`src/rtl/pll_reconfig_ctrl_pkg.sv`:
```
// Shared types for the PLL reconfiguration sequencer in CLOCK_MGMT.
package pll_reconfig_ctrl_pkg;

  typedef enum logic [2:0] {
    IDLE,
    LOAD,
    PULSE,
    WAIT_DONE,
    WAIT_LOCK,
    FAIL,
    OK
  } pll_ctrl_state_t;

  typedef enum logic [1:0] {
    ERR_NONE    = 2'd0,
    ERR_DONE_TO = 2'd1,
    ERR_LOCK_TO = 2'd2
  } pll_ctrl_err_t;

  function automatic int unsigned max_u(input int unsigned a, input int unsigned b);
    return (a > b) ? a : b;
  endfunction

endpackage

```
`src/rtl/pll_reconfig_ctrl_if.sv`:
```
// Request handshake between LTPI link/speed logic and the PLL reconfig sequencer.
interface pll_reconfig_ctrl_if #(
  parameter int unsigned CFG_W = 3
);
  logic             req_valid;
  logic [CFG_W-1:0] req_cfg;
  logic             req_ready;

  modport master (output req_valid, output req_cfg, input req_ready);
  modport slave  (input req_valid, input req_cfg, output req_ready);
endinterface

```
`src/rtl/pll_lock_sync.sv`:
```
// Synchronizes raw PLL lock into mgmt_clk, qualifies it as stable and flags lock loss.
module pll_lock_sync #(
  parameter int unsigned LOCK_STABLE = 16
) (
  input  logic mgmt_clk,
  input  logic reset_n,
  input  logic pll_locked,
  input  logic in_idle,
  input  logic clear,
  output logic stable,
  output logic lock_lost
);
  localparam int unsigned SW = $clog2(LOCK_STABLE + 1);

  logic          meta;
  logic          lock_s;
  logic [SW-1:0] cnt;

  assign stable = (cnt == SW'(LOCK_STABLE));

  always_ff @(posedge mgmt_clk or negedge reset_n) begin
    if (!reset_n) begin
      meta      <= 1'b0;
      lock_s    <= 1'b0;
      cnt       <= '0;
      lock_lost <= 1'b0;
    end else begin
      meta      <= pll_locked;
      lock_s    <= meta;
      // A low lock_s also clears the counter, so this fires only once per drop.
      lock_lost <= in_idle && stable && !lock_s;
      if (clear || !lock_s) cnt <= '0;
      else if (!stable)     cnt <= cnt + 1'b1;
    end
  end
endmodule

```
`src/rtl/pll_reconfig_ctrl.sv`:
```
// Sequences m10_pll_top reconfiguration: load config, pulse reconfig, wait for
// done and stable lock, retry on timeout, report ok/err.
module pll_reconfig_ctrl
  import pll_reconfig_ctrl_pkg::*;
#(
  parameter int unsigned CFG_W        = 3,
  parameter int unsigned DEFAULT_CFG  = 0,
  parameter int unsigned DONE_TIMEOUT = 1023,
  parameter int unsigned LOCK_TIMEOUT = 4095,
  parameter int unsigned LOCK_STABLE  = 16,
  parameter int unsigned MAX_RETRY    = 2
) (
  input  logic               mgmt_clk,
  input  logic               reset_n,
  pll_reconfig_ctrl_if.slave req,
  output logic [CFG_W-1:0]   pll_configuration,
  output logic               pll_reconfig,
  input  logic               pll_configuration_done,
  input  logic               pll_locked,
  output logic [CFG_W-1:0]   cur_cfg,
  output logic               busy,
  output logic               cfg_ok,
  output logic               cfg_err,
  output logic [1:0]         err_code,
  output logic               lock_lost
);
  localparam int unsigned TMAX = max_u(DONE_TIMEOUT, LOCK_TIMEOUT);
  localparam int unsigned TW   = $clog2(TMAX + 1);
  localparam int unsigned AW   = $clog2(MAX_RETRY + 2);

  pll_ctrl_state_t  state, next;
  pll_ctrl_err_t    fail_code;
  logic [CFG_W-1:0] cfg_q;
  logic [TW-1:0]    timer;
  logic [AW-1:0]    attempt;
  logic             stable;
  logic             clr_stable;

  pll_lock_sync #(.LOCK_STABLE(LOCK_STABLE)) u_lock_sync (
    .mgmt_clk   (mgmt_clk),
    .reset_n    (reset_n),
    .pll_locked (pll_locked),
    .in_idle    (state == IDLE),
    .clear      (clr_stable),
    .stable     (stable),
    .lock_lost  (lock_lost)
  );

  assign req.req_ready = ~busy;

  always_comb begin
    next       = state;
    clr_stable = 1'b0;
    unique case (state)
      IDLE:      if (req.req_valid)
                   next = (req.req_cfg == cur_cfg && stable) ? OK : LOAD;
      LOAD:      next = PULSE;
      PULSE:     next = WAIT_DONE;
      // done has priority over a coincident timeout
      WAIT_DONE: if (pll_configuration_done) begin
                   next       = WAIT_LOCK;
                   clr_stable = 1'b1;
                 end else if (timer == TW'(DONE_TIMEOUT)) next = FAIL;
      WAIT_LOCK: if (stable) next = OK;
                 else if (timer == TW'(LOCK_TIMEOUT)) next = FAIL;
      FAIL:      next = (attempt < AW'(MAX_RETRY)) ? LOAD : IDLE;
      OK:        next = IDLE;
      default:   next = IDLE;
    endcase
  end

  always_ff @(posedge mgmt_clk or negedge reset_n) begin
    if (!reset_n) begin
      state             <= IDLE;
      cfg_q             <= CFG_W'(DEFAULT_CFG);
      pll_configuration <= CFG_W'(DEFAULT_CFG);
      cur_cfg           <= CFG_W'(DEFAULT_CFG);
      pll_reconfig      <= 1'b0;
      busy              <= 1'b0;
      cfg_ok            <= 1'b0;
      cfg_err           <= 1'b0;
      err_code          <= ERR_NONE;
      fail_code         <= ERR_NONE;
      timer             <= '0;
      attempt           <= '0;
    end else begin
      state        <= next;
      pll_reconfig <= (next == PULSE);
      busy         <= (next != IDLE);
      cfg_ok       <= (state == OK);
      cfg_err      <= (state == FAIL) && (next == IDLE);
      unique case (state)
        IDLE:      if (req.req_valid) begin
                     cfg_q    <= req.req_cfg;
                     attempt  <= '0;
                     err_code <= ERR_NONE;
                   end
        LOAD:      pll_configuration <= cfg_q;
        PULSE:     timer <= '0;
        WAIT_DONE: begin
                     if (pll_configuration_done) timer <= '0;
                     else if (timer != TW'(TMAX)) timer <= timer + 1'b1;
                     if (next == FAIL) fail_code <= ERR_DONE_TO;
                   end
        WAIT_LOCK: begin
                     if (timer != TW'(TMAX)) timer <= timer + 1'b1;
                     if (next == FAIL) fail_code <= ERR_LOCK_TO;
                   end
        FAIL:      if (next == LOAD) attempt  <= attempt + 1'b1;
                   else              err_code <= fail_code;
        OK:        cur_cfg <= cfg_q;
        default:   ;
      endcase
    end
  end
endmodule

```
`src/flat_wrapper.sv`:
```
// flat-port wrapper written by rule: the top's interface ports become plain ports
module pll_reconfig_ctrl_flat import pll_reconfig_ctrl_pkg::*;
#(
  parameter int unsigned CFG_W        = 3,
  parameter int unsigned DEFAULT_CFG  = 0,
  parameter int unsigned DONE_TIMEOUT = 1023,
  parameter int unsigned LOCK_TIMEOUT = 4095,
  parameter int unsigned LOCK_STABLE  = 16,
  parameter int unsigned MAX_RETRY    = 2
)
  (mgmt_clk, reset_n, pll_configuration, pll_reconfig, pll_configuration_done, pll_locked, cur_cfg, busy, cfg_ok, cfg_err, err_code, lock_lost, req_req_valid, req_req_cfg, req_req_ready);
  pll_reconfig_ctrl_if #(.CFG_W(CFG_W)) req_i ();
  input  logic mgmt_clk;
  input  logic reset_n;
  output logic [CFG_W-1:0] pll_configuration;
  output logic pll_reconfig;
  input  logic pll_configuration_done;
  input  logic pll_locked;
  output logic [CFG_W-1:0] cur_cfg;
  output logic busy;
  output logic cfg_ok;
  output logic cfg_err;
  output logic [1:0] err_code;
  output logic lock_lost;
  input wire logic [$bits(req_i.req_valid)-1:0] req_req_valid;
  input wire logic [$bits(req_i.req_cfg)-1:0] req_req_cfg;
  output wire logic [$bits(req_i.req_ready)-1:0] req_req_ready;
  assign req_i.req_valid = req_req_valid;
  assign req_i.req_cfg = req_req_cfg;
  assign req_req_ready = req_i.req_ready;
  pll_reconfig_ctrl #(.CFG_W(CFG_W), .DEFAULT_CFG(DEFAULT_CFG), .DONE_TIMEOUT(DONE_TIMEOUT), .LOCK_TIMEOUT(LOCK_TIMEOUT), .LOCK_STABLE(LOCK_STABLE), .MAX_RETRY(MAX_RETRY)) u_core (.mgmt_clk(mgmt_clk), .reset_n(reset_n), .req(req_i), .pll_configuration(pll_configuration), .pll_reconfig(pll_reconfig), .pll_configuration_done(pll_configuration_done), .pll_locked(pll_locked), .cur_cfg(cur_cfg), .busy(busy), .cfg_ok(cfg_ok), .cfg_err(cfg_err), .err_code(err_code), .lock_lost(lock_lost));
endmodule
```
`config.mk`:
```
export PLATFORM = asap7
export DESIGN_NAME = pll_reconfig_ctrl_flat
export DESIGN_NICKNAME = d
export VERILOG_FILES = /design/src/rtl/pll_reconfig_ctrl_pkg.sv /design/src/rtl/pll_reconfig_ctrl_if.sv /design/src/rtl/pll_lock_sync.sv /design/src/rtl/pll_reconfig_ctrl.sv /design/src/flat_wrapper.sv
export SDC_FILE = /design/constraint.sdc
export NUM_CORES = 1
export LEC_CHECK = 0
export BUFFER_PORTS_ARGS = -buffer_cell BUFx3_ASAP7_75t_R
export CAP_MARGIN = 10
export CORE_MARGIN = 0.5
export CORE_UTILIZATION = 45
export CORNER = BC
export CTS_BUF_LIST = BUFx8_ASAP7_75t_R BUFx16f_ASAP7_75t_R
export DETAILED_ROUTE_END_ITERATION = 8
export HOLD_SLACK_MARGIN = 2.0
export PLACE_DENSITY = 0.65
export SLEW_MARGIN = 20
export SYNTH_ARGS = -nofsm -noshare
export SYNTH_HDL_FRONTEND = slang
export SYNTH_SLANG_ARGS = --single-unit
```
`constraint.sdc`:
```
# times in ps, capacitances in fF
create_clock -name mgmt_clk -period 350 [get_ports mgmt_clk]
set_input_delay 70 -clock mgmt_clk [delete_from_list [all_inputs] [get_ports mgmt_clk]]
set_output_delay 70 -clock mgmt_clk [all_outputs]
set_load 10 [all_outputs]
```
# Word level (Yosys, flattened, before mapping)
# Cells that the tools add are included.
[op_classes]
n_lt_le_gt_ge = 1
n_mux = 23
addsub = 3
eq_ne = 20
n_reduce_logical = 16
n_bitwise = 1
[op_table]
columns = ["cell", "n"]
rows = [
  ["$pmux W12 S3", 1],
  ["$mux W12", 2],
  ["$mux W3", 6],
  ["$pmux W3 S6", 1],
  ["$add A12 B1 Y12 const B", 1],
  ["$eq A12 B10 Y1 const B", 1],
  ["$eq A12 B12 Y1 const B", 1],
  ["$eq A3 B3 Y1 const B", 4],
  ["$ne A12 B12 Y1 const B", 1],
  ["$pmux W2 S2", 3],
  ["$mux W2", 5],
  ["$mux W5", 2],
  ["$eq A3 B2 Y1 const B", 3],
  ["$reduce_and A3 Y1", 3],
  ["$ne A2 B2 Y1 const B", 4],
  ["$eq A3 B1 Y1 const B", 2],
  ["$logic_not A3 Y1", 2],
  ["$reduce_bool A3 Y1", 2],
  ["$add A5 B1 Y5 const B", 1],
  ["$eq A5 B5 Y1 const B", 1],
  ["$logic_and A1 B1 Y1", 4],
  ["$ne A2 B1 Y1 const B", 2],
  ["$reduce_bool A2 Y1", 2],
  ["$eq A3 B3 Y1", 1],
  ["7 further kinds", 9],
]
[totals]
output_inout_bits = 14
register_bits = 42
input_bits = 8

# Depth between registers and ports, before layout
# Gate-level depths: netlist (run 1).
[logic_depth]
depth_word = 8
depth_mapped = 10
mapped_depth_nobuf = 8

# Cells and area by module
# A second synthesis (run 1) with hierarchy kept.
[hier_totals]
hier_cells = 209
hier_area_um2 = 32.236
[by_module_without_submodules]
columns = ["mod", "cells_per_inst", "instances", "area_each_um2"]
rows = [
  ["pll_reconfig_ctrl", 181, 1, 27.104],
  ["pll_lock_sync", 28, 1, 5.132],
]

# Worst setup path before layout (run 1)
# OpenSTA, ideal clock, no wires.
[synth_path]
path_kind = "reg-to-reg"
from = "register u_core.timer[0]"
to = "register u_core.fail_code[0]"
synth_period_minus_slack_ps = 230.1
path_slack_ps = 119.9
stages_incl_launch_ff = 7
arrival_time_ps = 215.1
path_cell_list = "DFFASRHQNx1 OR4x1 OR4x2 OA211x2 OR4x2 OR3x2 AOI21x1"
[synth_between]
elab_chain_len = 7
[synth_lines]
columns = ["element", "line_no", "text"]
rows = [
  ["start, declared", "pll_reconfig_ctrl.sv:34", "logic [TW-1:0] timer;"],
  ["start signal, assigned", "pll_reconfig_ctrl.sv:102", "else if (timer != TW'(TMAX)) timer <= timer + 1'b1;"],
  ["start signal, assigned", "pll_reconfig_ctrl.sv:106", "if (timer != TW'(TMAX)) timer <= timer + 1'b1;"],
  ["$eq A12 B12 Y1 / $eq A12 B10 Y1 (equally long branches)", "pll_reconfig_ctrl.sv:65, pll_reconfig_ctrl.sv:63", ""],
  ["$mux W3, on equally long branches", "pll_reconfig_ctrl.sv:65, pll_reconfig_ctrl.sv:63", ""],
  ["$mux W3, on equally long branches", "pll_reconfig_ctrl.sv:64, pll_reconfig_ctrl.sv:60", ""],
  ["$pmux W3 S6 (*)", "pll_reconfig_ctrl.sv:54", "unique case (state)"],
  ["named net u_core.next[1]", "pll_reconfig_ctrl.sv:31", "pll_ctrl_state_t state, next;"],
  ["$eq A3 B3 Y1 (*)", "pll_reconfig_ctrl.sv:103, pll_reconfig_ctrl.sv:107", ""],
  ["$ne A2 B1 Y1 (no source line)", "-", ""],
  ["$reduce_and A3 Y1 (no source line) (*)", "-", ""],
  ["end signal, assigned", "pll_reconfig_ctrl.sv:83", "fail_code <= ERR_NONE;"],
  ["end signal, assigned", "pll_reconfig_ctrl.sv:103", "if (next == FAIL) fail_code <= ERR_DONE_TO;"],
  ["end signal, assigned", "pll_reconfig_ctrl.sv:107", "if (next == FAIL) fail_code <= ERR_LOCK_TO;"],
  ["end, declared", "pll_reconfig_ctrl.sv:32", "pll_ctrl_err_t fail_code;"],
]
# The timed path passes the listed nets; every way through them passes the cells marked *.
# A chain may end at the register's enable or synchronous reset.

# Worst setup path in the final report (run 1)
[layout_path]
from = "register u_core.state[1]"
to = "register u_core.err_code[1]"
[layout_between]
elab_chain_len = 6
[layout_lines]
columns = ["element", "line_no", "text"]
rows = [
  ["start, declared", "pll_reconfig_ctrl.sv:31", ""],
  ["start signal, assigned", "pll_reconfig_ctrl.sv:87", "state <= next;"],
  ["$mux W3, on equally long branches", "pll_reconfig_ctrl.sv:65, pll_reconfig_ctrl.sv:63", ""],
  ["$mux W3, on equally long branches", "pll_reconfig_ctrl.sv:64, pll_reconfig_ctrl.sv:60", ""],
  ["$pmux W3 S6", "pll_reconfig_ctrl.sv:54", ""],
  ["$eq A3 B1 Y1", "pll_reconfig_ctrl.sv:109", "FAIL: if (next == LOAD) attempt <= attempt + 1'b1;"],
  ["$ne A2 B2 Y1 (no source line)", "-", ""],
  ["$reduce_and A3 Y1 (no source line)", "-", ""],
  ["end signal, assigned", "pll_reconfig_ctrl.sv:110", "else err_code <= fail_code;"],
  ["end, declared", "pll_reconfig_ctrl.sv:24", "output logic [1:0] err_code,"],
]
# Several ways; a longest one is shown, not always the timed one.

==> flow_summary.json, run 1 <==
{
  "drt_iter0_drc": 65,
  "syn_area_um2": 30.2,
  "multiInputGateArea_um2": 12.3,
  "path_cells": "INVx1, OR3x1, OR4x1, AND3x1, NAND2x1, INVx2, OR2x2, OAI22x1",
  "setup_viol": 0,
  "start_kind": "register",
  "synth_cells": 201,
  "grt_overflow": 0,
  "drive_above_1_share_pct": 25.6,
  "dieArea_um2": 84.4,
  "slowest_stage": "DFFASRHQNx1",
  "ir_drop_mv": 4.53,
  "critPathKind": "register to register",
  "row_count": 30,
  "layout_common_cells": "42 x DFFASRHQNx1, 42 x TIEHIx1, 33 x INVx1",
  "hold_class": "input pin to register",
  "antenna_left": 0,
  "routed_wl_um": 459,
  "required_ps": 372,
  "grt_max_degree": 43,
  "hpwlAfterDp_um": 339,
  "fin_skew_ps": 2.18,
  "vias": 1902,
  "ys_warn_count": 1,
  "setup_slack_ps": 102,
  "slew_viol_final": 0,
  "finalSetupTns_ps": 0,
  "holdBufCountCts": 0,
  "grt_setup_unrepaired": "false",
  "clk_latency_ps": 37,
  "design_area_um2": 36.2,
  "gp_congestion": 0.511,
  "instances_no_fill": 326,
  "wl_per_cell_um": 1.41,
  "die_h_um": 9.19,
  "syn_avg_cell_area_um2": 0.150,
  "placedCellCount": 318,
  "cts_setup_buffers": 0,
  "die_w_um": 9.19,
  "power.leakage_nw": 16.9,
  "cts_tree": "done",
  "drv_cap": 0,
  "power_uw": 710,
  "grt_util_all_layers_pct": 7.13,
  "cp.arrival_ps": 270,
  "path_max_fanout": 7,
  "layout_min_cycle_time_ps": 248,
  "outcome": "completed",
  "pre_cts_ws_ps": 96.9,
  "htree_levels": 2,
  "max_freq_mhz": 4030,
  "num_io_pins": 22,
  "clk_pin_slew_ps": 13,
  "hold_slack_ps": 31.0,
  "cts_resized": 0,
  "slew_headroom_pct": 69.8,
  "firstDrtPassIters": 2,
  "critPathMaxStageDelay_ps": 56,
  "initial_core_util_pct": 46.0,
  "drc": 0,
  "grt_pass1_wl_um": 783,
  "dpl-instance-area_um2": 35.2,
  "via_per_inst": 5.83,
  "synthToLayoutAreaGrowth_pct": 20.2,
  "diodes": 0,
  "synth_sequential_area_ratio_pct": 52.8,
  "tightestPinTransition_ps": 96.7,
  "synth.distinct_cells": 32,
  "post-route-period-util_pct": 70.9,
  "numPortBuffers": 21,
  "numClockSinks": 42,
  "cts_buffers": 5,
  "fin_nets": 273,
  "cts_buffer_depth": 2,
  "root_buffer": "BUFx8",
  "fillers": 360,
  "pwr_density_cell_nw_per_um2": 19600,
  "cp-end-kind": "register",
  "core_area_um2": 65.6,
  "final_util_pct": 55.2,
  "regArea_um2": 15.9,
  "grt_pass1_vias": 1733,
  "hold_violations": 0,
  "synth_seq_cells": 42
}
-- report_power, final --
group | switching, mW | internal, mW
clock network | 0.0633 | 0.0687
registers | 0.0453 | 0.200
logic | 0.200 | 0.133
-- flip-flops by register name, indices dropped and copies added (netlist names) --
name,count
u_core.fail_code,2
u_core.err_code,2
u_core.cfg_ok,1
u_core.attempt,2
u_core.timer,12
u_core.u_lock_sync.meta,1
u_core.cur_cfg,3
u_core.busy,1
u_core.cfg_q,3
u_core.pll_configuration,3
u_core.pll_reconfig,1
u_core.u_lock_sync.cnt,5
u_core.cfg_err,1
u_core.u_lock_sync.lock_s,1
u_core.u_lock_sync.lock_lost,1
u_core.state,3
-- cell usage after synthesis (all sizes together) --
cell / count / share of area [%]
NOR2: 6 / 1.7
OAI21: 4 / 1.5
INV: 33 / 4.8
AOI21: 3 / 1.2
DFFASRHQN: 42 / 53
AO32: 1 / 0.39
AO211: 1 / 0.77
NAND2: 16 / 4.6
OA21: 13 / 4.4
AND3: 16 / 4.6
AOI221: 1 / 0.68
OAI22: 4 / 1.9
AND4: 4 / 1.4
AND5: 2 / 0.77
XOR2: 5 / 2.7
OR3: 9 / 2.7
AO22: 1 / 0.44
AO21: 10 / 2.9
AND2: 7 / 2.0
BUF: 5 / 1.3
OR4: 8 / 2.8
XNOR2: 1 / 0.53
TIEHI: 1 / 0.15
AOI22: 1 / 0.48
OA211: 1 / 0.39
OR2: 6 / 1.9
-- critical path: cells and delay by family (launching register included) --
kind            cells  cell delay, ps
simple gates        5             132
buf+inv             2              33
flops               1              56
compound gates      1              11
-- cells by family after synthesis --
family / share of synthesized area (%)
xor+xnor: 3.19
other cells: 0.145
compound gates: 15.1
simple gates: 22.6
flops: 52.8
buf+inv: 6.09
-- layer usage --
metal / vias to the layer above / track usage [%] / wire length [um]
M6: 0 / 0 / 0
M7: - / 0 / 0
M1: 756 / - / -
M3: 75 / 12.7 / 217
M2: 1055 / 18.3 / 200
M5: 0 / 2.15 / 10
M4: 16 / 2.16 / 31
-- layout make-up --
class                      instances  share of cell area [%]
tap                               60                    4.83
tie                               42                    5.07
clock inverter                     3                   0.563
timing repair buffer              21                    5.07
inverter                          33                    4.02
clock buffer                       5                    2.41
sequential                        42                    43.9
multi-input combinational        120                    34.1
-- final timing paths --
path / from / endpoint / slack (ps) / cells after the start
setup / recovery: u_core.state[1] / u_core.err_code[1] / 102 / 8
hold / removal: pll_locked / u_core.u_lock_sync.meta / 31 / 1
setup reg to reg: u_core.state[1] / u_core.err_code[1] / 102 / 8
hold reg to reg: u_core.u_lock_sync.meta / u_core.u_lock_sync.lock_s / 31 / 1
max in group asynchronous: reset_n / u_core.timer[0] / 282 / 1
min in group asynchronous: reset_n / u_core.u_lock_sync.cnt[3] / 44 / 1
No activity file was read; power rests on OpenSTA's default activity.
==> inputs of run 2 (changes only) <==
- ABC_AREA: unset -> 1
- PLACE_DENSITY: 0.65 -> unset
- clock period: 350 -> 230 ps (I/O delays scaled with it)
==> run 2 against run 1 <==
- non-clock buffer count rose by 5
- final cell count rose by 18%
- sequential share of layout area fell by 5.3 points
- sequential power rose by 50%
- critical path type unchanged
- clock power rose by 48%
==> flow_summary.json, run 2 <==
{
  "netSwitchingFraction_pct": 47.0,
  "grt_pass1_wl_um": 965,
  "synthArstFlopShare_pct": 100,
  "syn_area_um2": 34.9,
  "routed_wl_um": 570,
  "outcome": "completed",
  "holdBufCountCts": 0,
  "clk_latency_ps": 37,
  "slowest_stage": "DFFASRHQNx1",
  "power.share.sequential_pct": 31.3,
  "cp_top_family": "simple AND/OR/NAND/NOR gates",
  "largest_register": "u_core.timer",
  "slew_headroom_pct": 69.6,
  "combPwrFrac_pct": 51.9,
  "power_mw": 1.17,
  "layout_min_cycle_time_ps": 207,
  "grt_pass1_vias": 2126,
  "max_freq_mhz": 4820,
  "path_buf_inv": 1,
  "synth_area_leader_cell": "DFFASRHQNx1",
  "vias": 2217,
  "synth_cells": 253,
  "synth_sequential_area_ratio_pct": 45.6,
  "synth_seq_cells": 42,
  "pwr_density_cell_nw_per_um2": 28400,
  "switching_power_uw": 550,
  "synth_area_leaders": "DFFASRHQNx1 46%, NOR2x1 8.8%, NAND2x1 6.5%, INVx1 5.4%, OAI21x1 4.3%",
  "hp-start": "pll_locked",
  "via_per_inst": 5.76,
  "intPower_uw": 620,
  "final_common_cell": "INVx1",
  "cts_buffers": 5,
  "setup_viol": 0,
  "root_buffer": "BUFx8",
  "fin_nets": 328,
  "path_max_fanout": 8,
  "drc": 0,
  "cts_setup_buffers": 0,
  "num_io_pins": 22,
  "synth-main-ff-cell": "DFFASRHQNx1",
  "drt_iter0_drc": 50,
  "required_ps": 254,
  "antenna_left": 0,
  "grt_setup_unrepaired": "false",
  "drv_cap": 0,
  "critPathMaxStageDelay_ps": 60,
  "path_cells": "AND3x1, NOR2x2, INVx2, OA21x2, AO21x1",
  "cp-end-kind": "register",
  "dieArea_um2": 96.2,
  "synthToLayoutAreaGrowth_pct": 18.1,
  "hold_class": "input pin to register",
  "initial_core_util_pct": 46.2,
  "fin_skew_ps": 2.26,
  "cts_buffer_depth": 2,
  "drive_above_1_share_pct": 19.6,
  "hold_violations": 0,
  "cts_resized": 0,
  "synth.most_common_cell": "INVx1",
  "ir_drop_mv": 6.18,
  "numPortBuffers": 21,
  "critPathKind": "register to register",
  "slew_viol_final": 0,
  "core_area_um2": 75.6,
  "layout_common_cells": "45 x INVx1, 42 x DFFASRHQNx1, 42 x TIEHIx1",
  "ys_warn_count": 1,
  "synth.distinct_cells": 32,
  "numClockSinks": 42,
  "ys_top_cells_by_count": "43 x INVx1, 42 x DFFASRHQNx1, 35 x NOR2x1, 26 x NAND2x1, 17 x AO21x1",
  "p_clk_share_pct": 16.8,
  "power.leakage_nw": 19.0,
  "die_w_um": 9.81,
  "cts_tree": "done",
  "top_regs": "u_core.timer: 12 flops, u_core.u_lock_sync.cnt: 5 flops",
  "grt_max_degree": 43,
  "start_kind": "register",
  "grt_util_all_layers_pct": 7.78,
  "largest_reg_flops": 12,
  "clk_pin_slew_ps": 13,
  "cp.arrival_ps": 231,
  "reg2reg_from": "u_core.state[0]",
  "firstDrtPassIters": 4,
  "hpwlAfterDp_um": 435,
  "wl_per_cell_um": 1.48,
  "finalSetupTns_ps": 0,
  "htree_levels": 2,
  "die_h_um": 9.81,
  "diodes": 0,
  "row_count": 32,
  "grt_overflow": 0,
  "post-route-period-util_pct": 90.2,
  "synth_top_area_share_pct": 45.6,
  "syn_avg_cell_area_um2": 0.138,
  "tightestPinTransition_ps": 97.2,
  "gp_congestion": 0.503,
  "critPathLaunch": "u_core.state[0]"
}
[run 2: power by group through the flow]
stage | Sequential (mW) | Clock (mW) | Combinational, mW
5_1_grt | 0.372 | 0.207 | 0.634
6_report | 0.367 | 0.196 | 0.607
4_1_cts | 0.367 | 0.199 | 0.609
3_3_place_gp | 0.370 | 0 | 0.607
2_1_floorplan | 0.370 | 0 | 0.514
3_5_place_dp | 0.372 | 0 | 0.608
[run 2: final timing paths]
| path | endpoint | slack (ps) | cells past startpoint |
|---|---|---|---|
| max | u_core.timer[7] | 23 | 5 |
| min | u_core.u_lock_sync.meta | 7 | 1 |
| max reg2reg | u_core.timer[7] | 23 | 5 |
| min reg2reg | u_core.u_lock_sync.lock_s | 34 | 1 |
| max in group asynchronous | u_core.pll_configuration[2] | 186 | 1 |
| min in group asynchronous | u_core.timer[7] | 19 | 1 |
[run 2: logic make-up (layout without fill, tap and decap cells)]
group	count (synthesis)	after routing	synth area share, %
AO/OA/AOI/OAI	62	62	19.7
XOR/XNOR	3	3	1.38
buffers and inverters	55	82	8.27
flip-flops	42	42	45.6
other	1	42	0.125
AND/OR/NAND/NOR	90	90	25.0
[run 2: final cells by class]
type                       count  area [um^2]
clock buffer                   5        0.875
clock inverter                 3        0.160
fill                         410         34.4
inverter                      48         2.23
multi-input combinational    155         16.1
sequential                    42         15.9
tap                           64         1.87
tie                           42         1.84
timing repair buffer          26         2.27
[run 2: routing by layer]
layer / wire length [um] / vias up / track usage [%]
M5: 15 / 0 / 2.27
M2: 229 / 1245 / 17.8
M7: 0 / - / 0
M1: - / 892 / -
M6: 0 / 0 / 0
M3: 296 / 63 / 15.9
M4: 28 / 17 / 2.02
[run 2: stage by stage]
stage	cells	util [%]	setup slack [ps]	hold WS (ps)	instance area, um^2
after floorplan	294	-	42.4	29.1	36.7
after global placement	377	53.2	28.4	31.9	40.2
after detailed placement	377	53.2	25.7	32.6	40.2
after CTS	385	54.6	23.7	6.64	41.2
after global routing	385	54.6	13.8	5.55	41.2
final	385	54.6	22.5	6.90	41.2
==> inputs of run 3 (changes only) <==
- RECOVER_POWER: unset -> 100
==> run 3 against run 2 <==
- via count stayed put
- worst setup slack worse by 2.3 ps
- sequential power hardly changed
- cell area fell by 0.71%
- non-clock buffer count unchanged
- flip-flop and latch count is the same
- core utilization is 0.39 points lower
- hold slack improved by 0.93 ps
- wire length grew 0.18%
- count of clock-buffer cells in the layout is the same
==> flow_summary.json, run 3 (synthesis results as in run 2) <==
{
  "outcome": "completed",
  "regArea_um2": 15.9,
  "slew_viol_final": 0,
  "grt_pass1_wl_um": 965,
  "initial_core_util_pct": 46.2,
  "num_io_pins": 22,
  "critPathLaunch": "u_core.state[0]",
  "layout_common_cells": "45 x INVx1, 42 x DFFASRHQNx1, 42 x TIEHIx1",
  "required_ps": 262,
  "cts_buffer_depth": 2,
  "setup_viol": 0,
  "power.leakage_nw": 18.5,
  "timing.rr.end": "u_core.timer[0]",
  "row_count": 32,
  "path_max_fanout": 9,
  "finalSetupTns_ps": 0,
  "hold_slack_ps": 7.83,
  "drive_above_1_share_pct": 19.6,
  "vias": 2217,
  "endpoint": "u_core.timer[0]",
  "r2r_cells": 6,
  "fillers": 414,
  "dpl-instance-area_um2": 40.2,
  "r2r_slack_ps": 20,
  "drv_cap": 0,
  "htree_levels": 2,
  "critPathKind": "register to register",
  "max_freq_mhz": 4770,
  "routed_wl_um": 571,
  "cp-end-kind": "register",
  "power_mw": 1.15,
  "antenna_left": 0,
  "grt_pass1_vias": 2126,
  "core_area_um2": 75.6,
  "largest_register": "u_core.timer",
  "layout_min_cycle_time_ps": 210,
  "hold_violations": 0,
  "final_common_cell": "INVx1",
  "cts_resized": 0,
  "largest_reg_flops": 12,
  "hpwlAfterDp_um": 435,
  "clk_latency_ps": 37,
  "holdBufCountCts": 0,
  "synthToLayoutAreaGrowth_pct": 17.2,
  "cts_tree": "done",
  "root_buffer": "BUFx8",
  "fin_skew_ps": 2.27,
  "design_area_um2": 40.9,
  "clk_pin_slew_ps": 13,
  "gp_congestion": 0.503,
  "tightestPinTransition_ps": 136,
  "cts_setup_buffers": 0,
  "setup_slack_ps": 20.2,
  "drc": 0,
  "die_w_um": 9.81,
  "fin_nets": 328,
  "cts_buffers": 5,
  "wl_per_cell_um": 1.48,
  "cp.arrival_ps": 242,
  "multiInputGateArea_um2": 16.1,
  "post-route-period-util_pct": 91.2,
  "top_regs": "u_core.timer: 12 flops, u_core.u_lock_sync.cnt: 5 flops",
  "numPortBuffers": 21,
  "die_h_um": 9.81,
  "grt_overflow": 0,
  "ir_drop_mv": 5.95,
  "worstHoldPathCells": 1,
  "pwr_density_cell_nw_per_um2": 28100,
  "pre_cts_ws_ps": 25.7,
  "numClockSinks": 42,
  "diodes": 0,
  "drt_iter0_drc": 50,
  "start_kind": "register",
  "grt_util_all_layers_pct": 7.78,
  "slew_headroom_pct": 57.5,
  "hold_class": "input pin to register",
  "grt_max_degree": 43,
  "via_per_inst": 5.76,
  "grt_setup_unrepaired": "false",
  "reg2reg_from": "u_core.state[0]",
  "firstDrtPassIters": 4,
  "dieArea_um2": 96.2
}
==> run 3: how the worst min path moves through the flow <==
stage               slack (ps)                   endpoint                    start
global route                 7    u_core.u_lock_sync.meta               pll_locked
finish                       8    u_core.u_lock_sync.meta               pll_locked
CTS                          7    u_core.u_lock_sync.meta               pll_locked
detailed placement          33  u_core.u_lock_sync.lock_s  u_core.u_lock_sync.meta
global placement            32  u_core.u_lock_sync.lock_s  u_core.u_lock_sync.meta
floorplan                   29          u_core.attempt[0]                  reset_n
==> run 3: per-layer routing <==
layer,share of wire [%],wire length [um],vias to the layer above,GRT usage [%]
M7,0,0,-,0
M6,0,0,0,0
M5,2.8,16,0,2.27
M4,4.7,27,17,2.02
M3,52,295,63,15.9
M2,41,232,1245,17.8
M1,-,-,892,-
==> run 3: through the flow <==
step,instances,util [%]
floorplan,294,-
global placement,377,53.2
CTS,385,54.6
finish,385,54.2
global route,385,54.2
detailed placement,377,53.2
==> run 3: area by class of cell <==
| cell class | count | area share (%) |
|---|---|---|
| repair buffers | 26 | 4.84 |
| clock buffers | 5 | 2.14 |
| well taps | 64 | 4.56 |
| tie cells | 42 | 4.49 |
| clock inverters | 3 | 0.392 |
| multi-input cells | 155 | 39.2 |
| flip-flops and latches | 42 | 38.9 |
| inverters | 48 | 5.45 |
==> run 3: where the power goes <==
group          internal [mW]  switching, mW
sequential             0.307         0.0596
clock                  0.103         0.0930
combinational          0.194          0.395
==> run 3: critical path, stage by stage, from the launching register on <==
cell         delay, ps
DFFASRHQNx1         60
AND3x1              49
INVx4               15
NAND2x2             24
BUFx2               29
NOR2x1               9
AO21x1              17
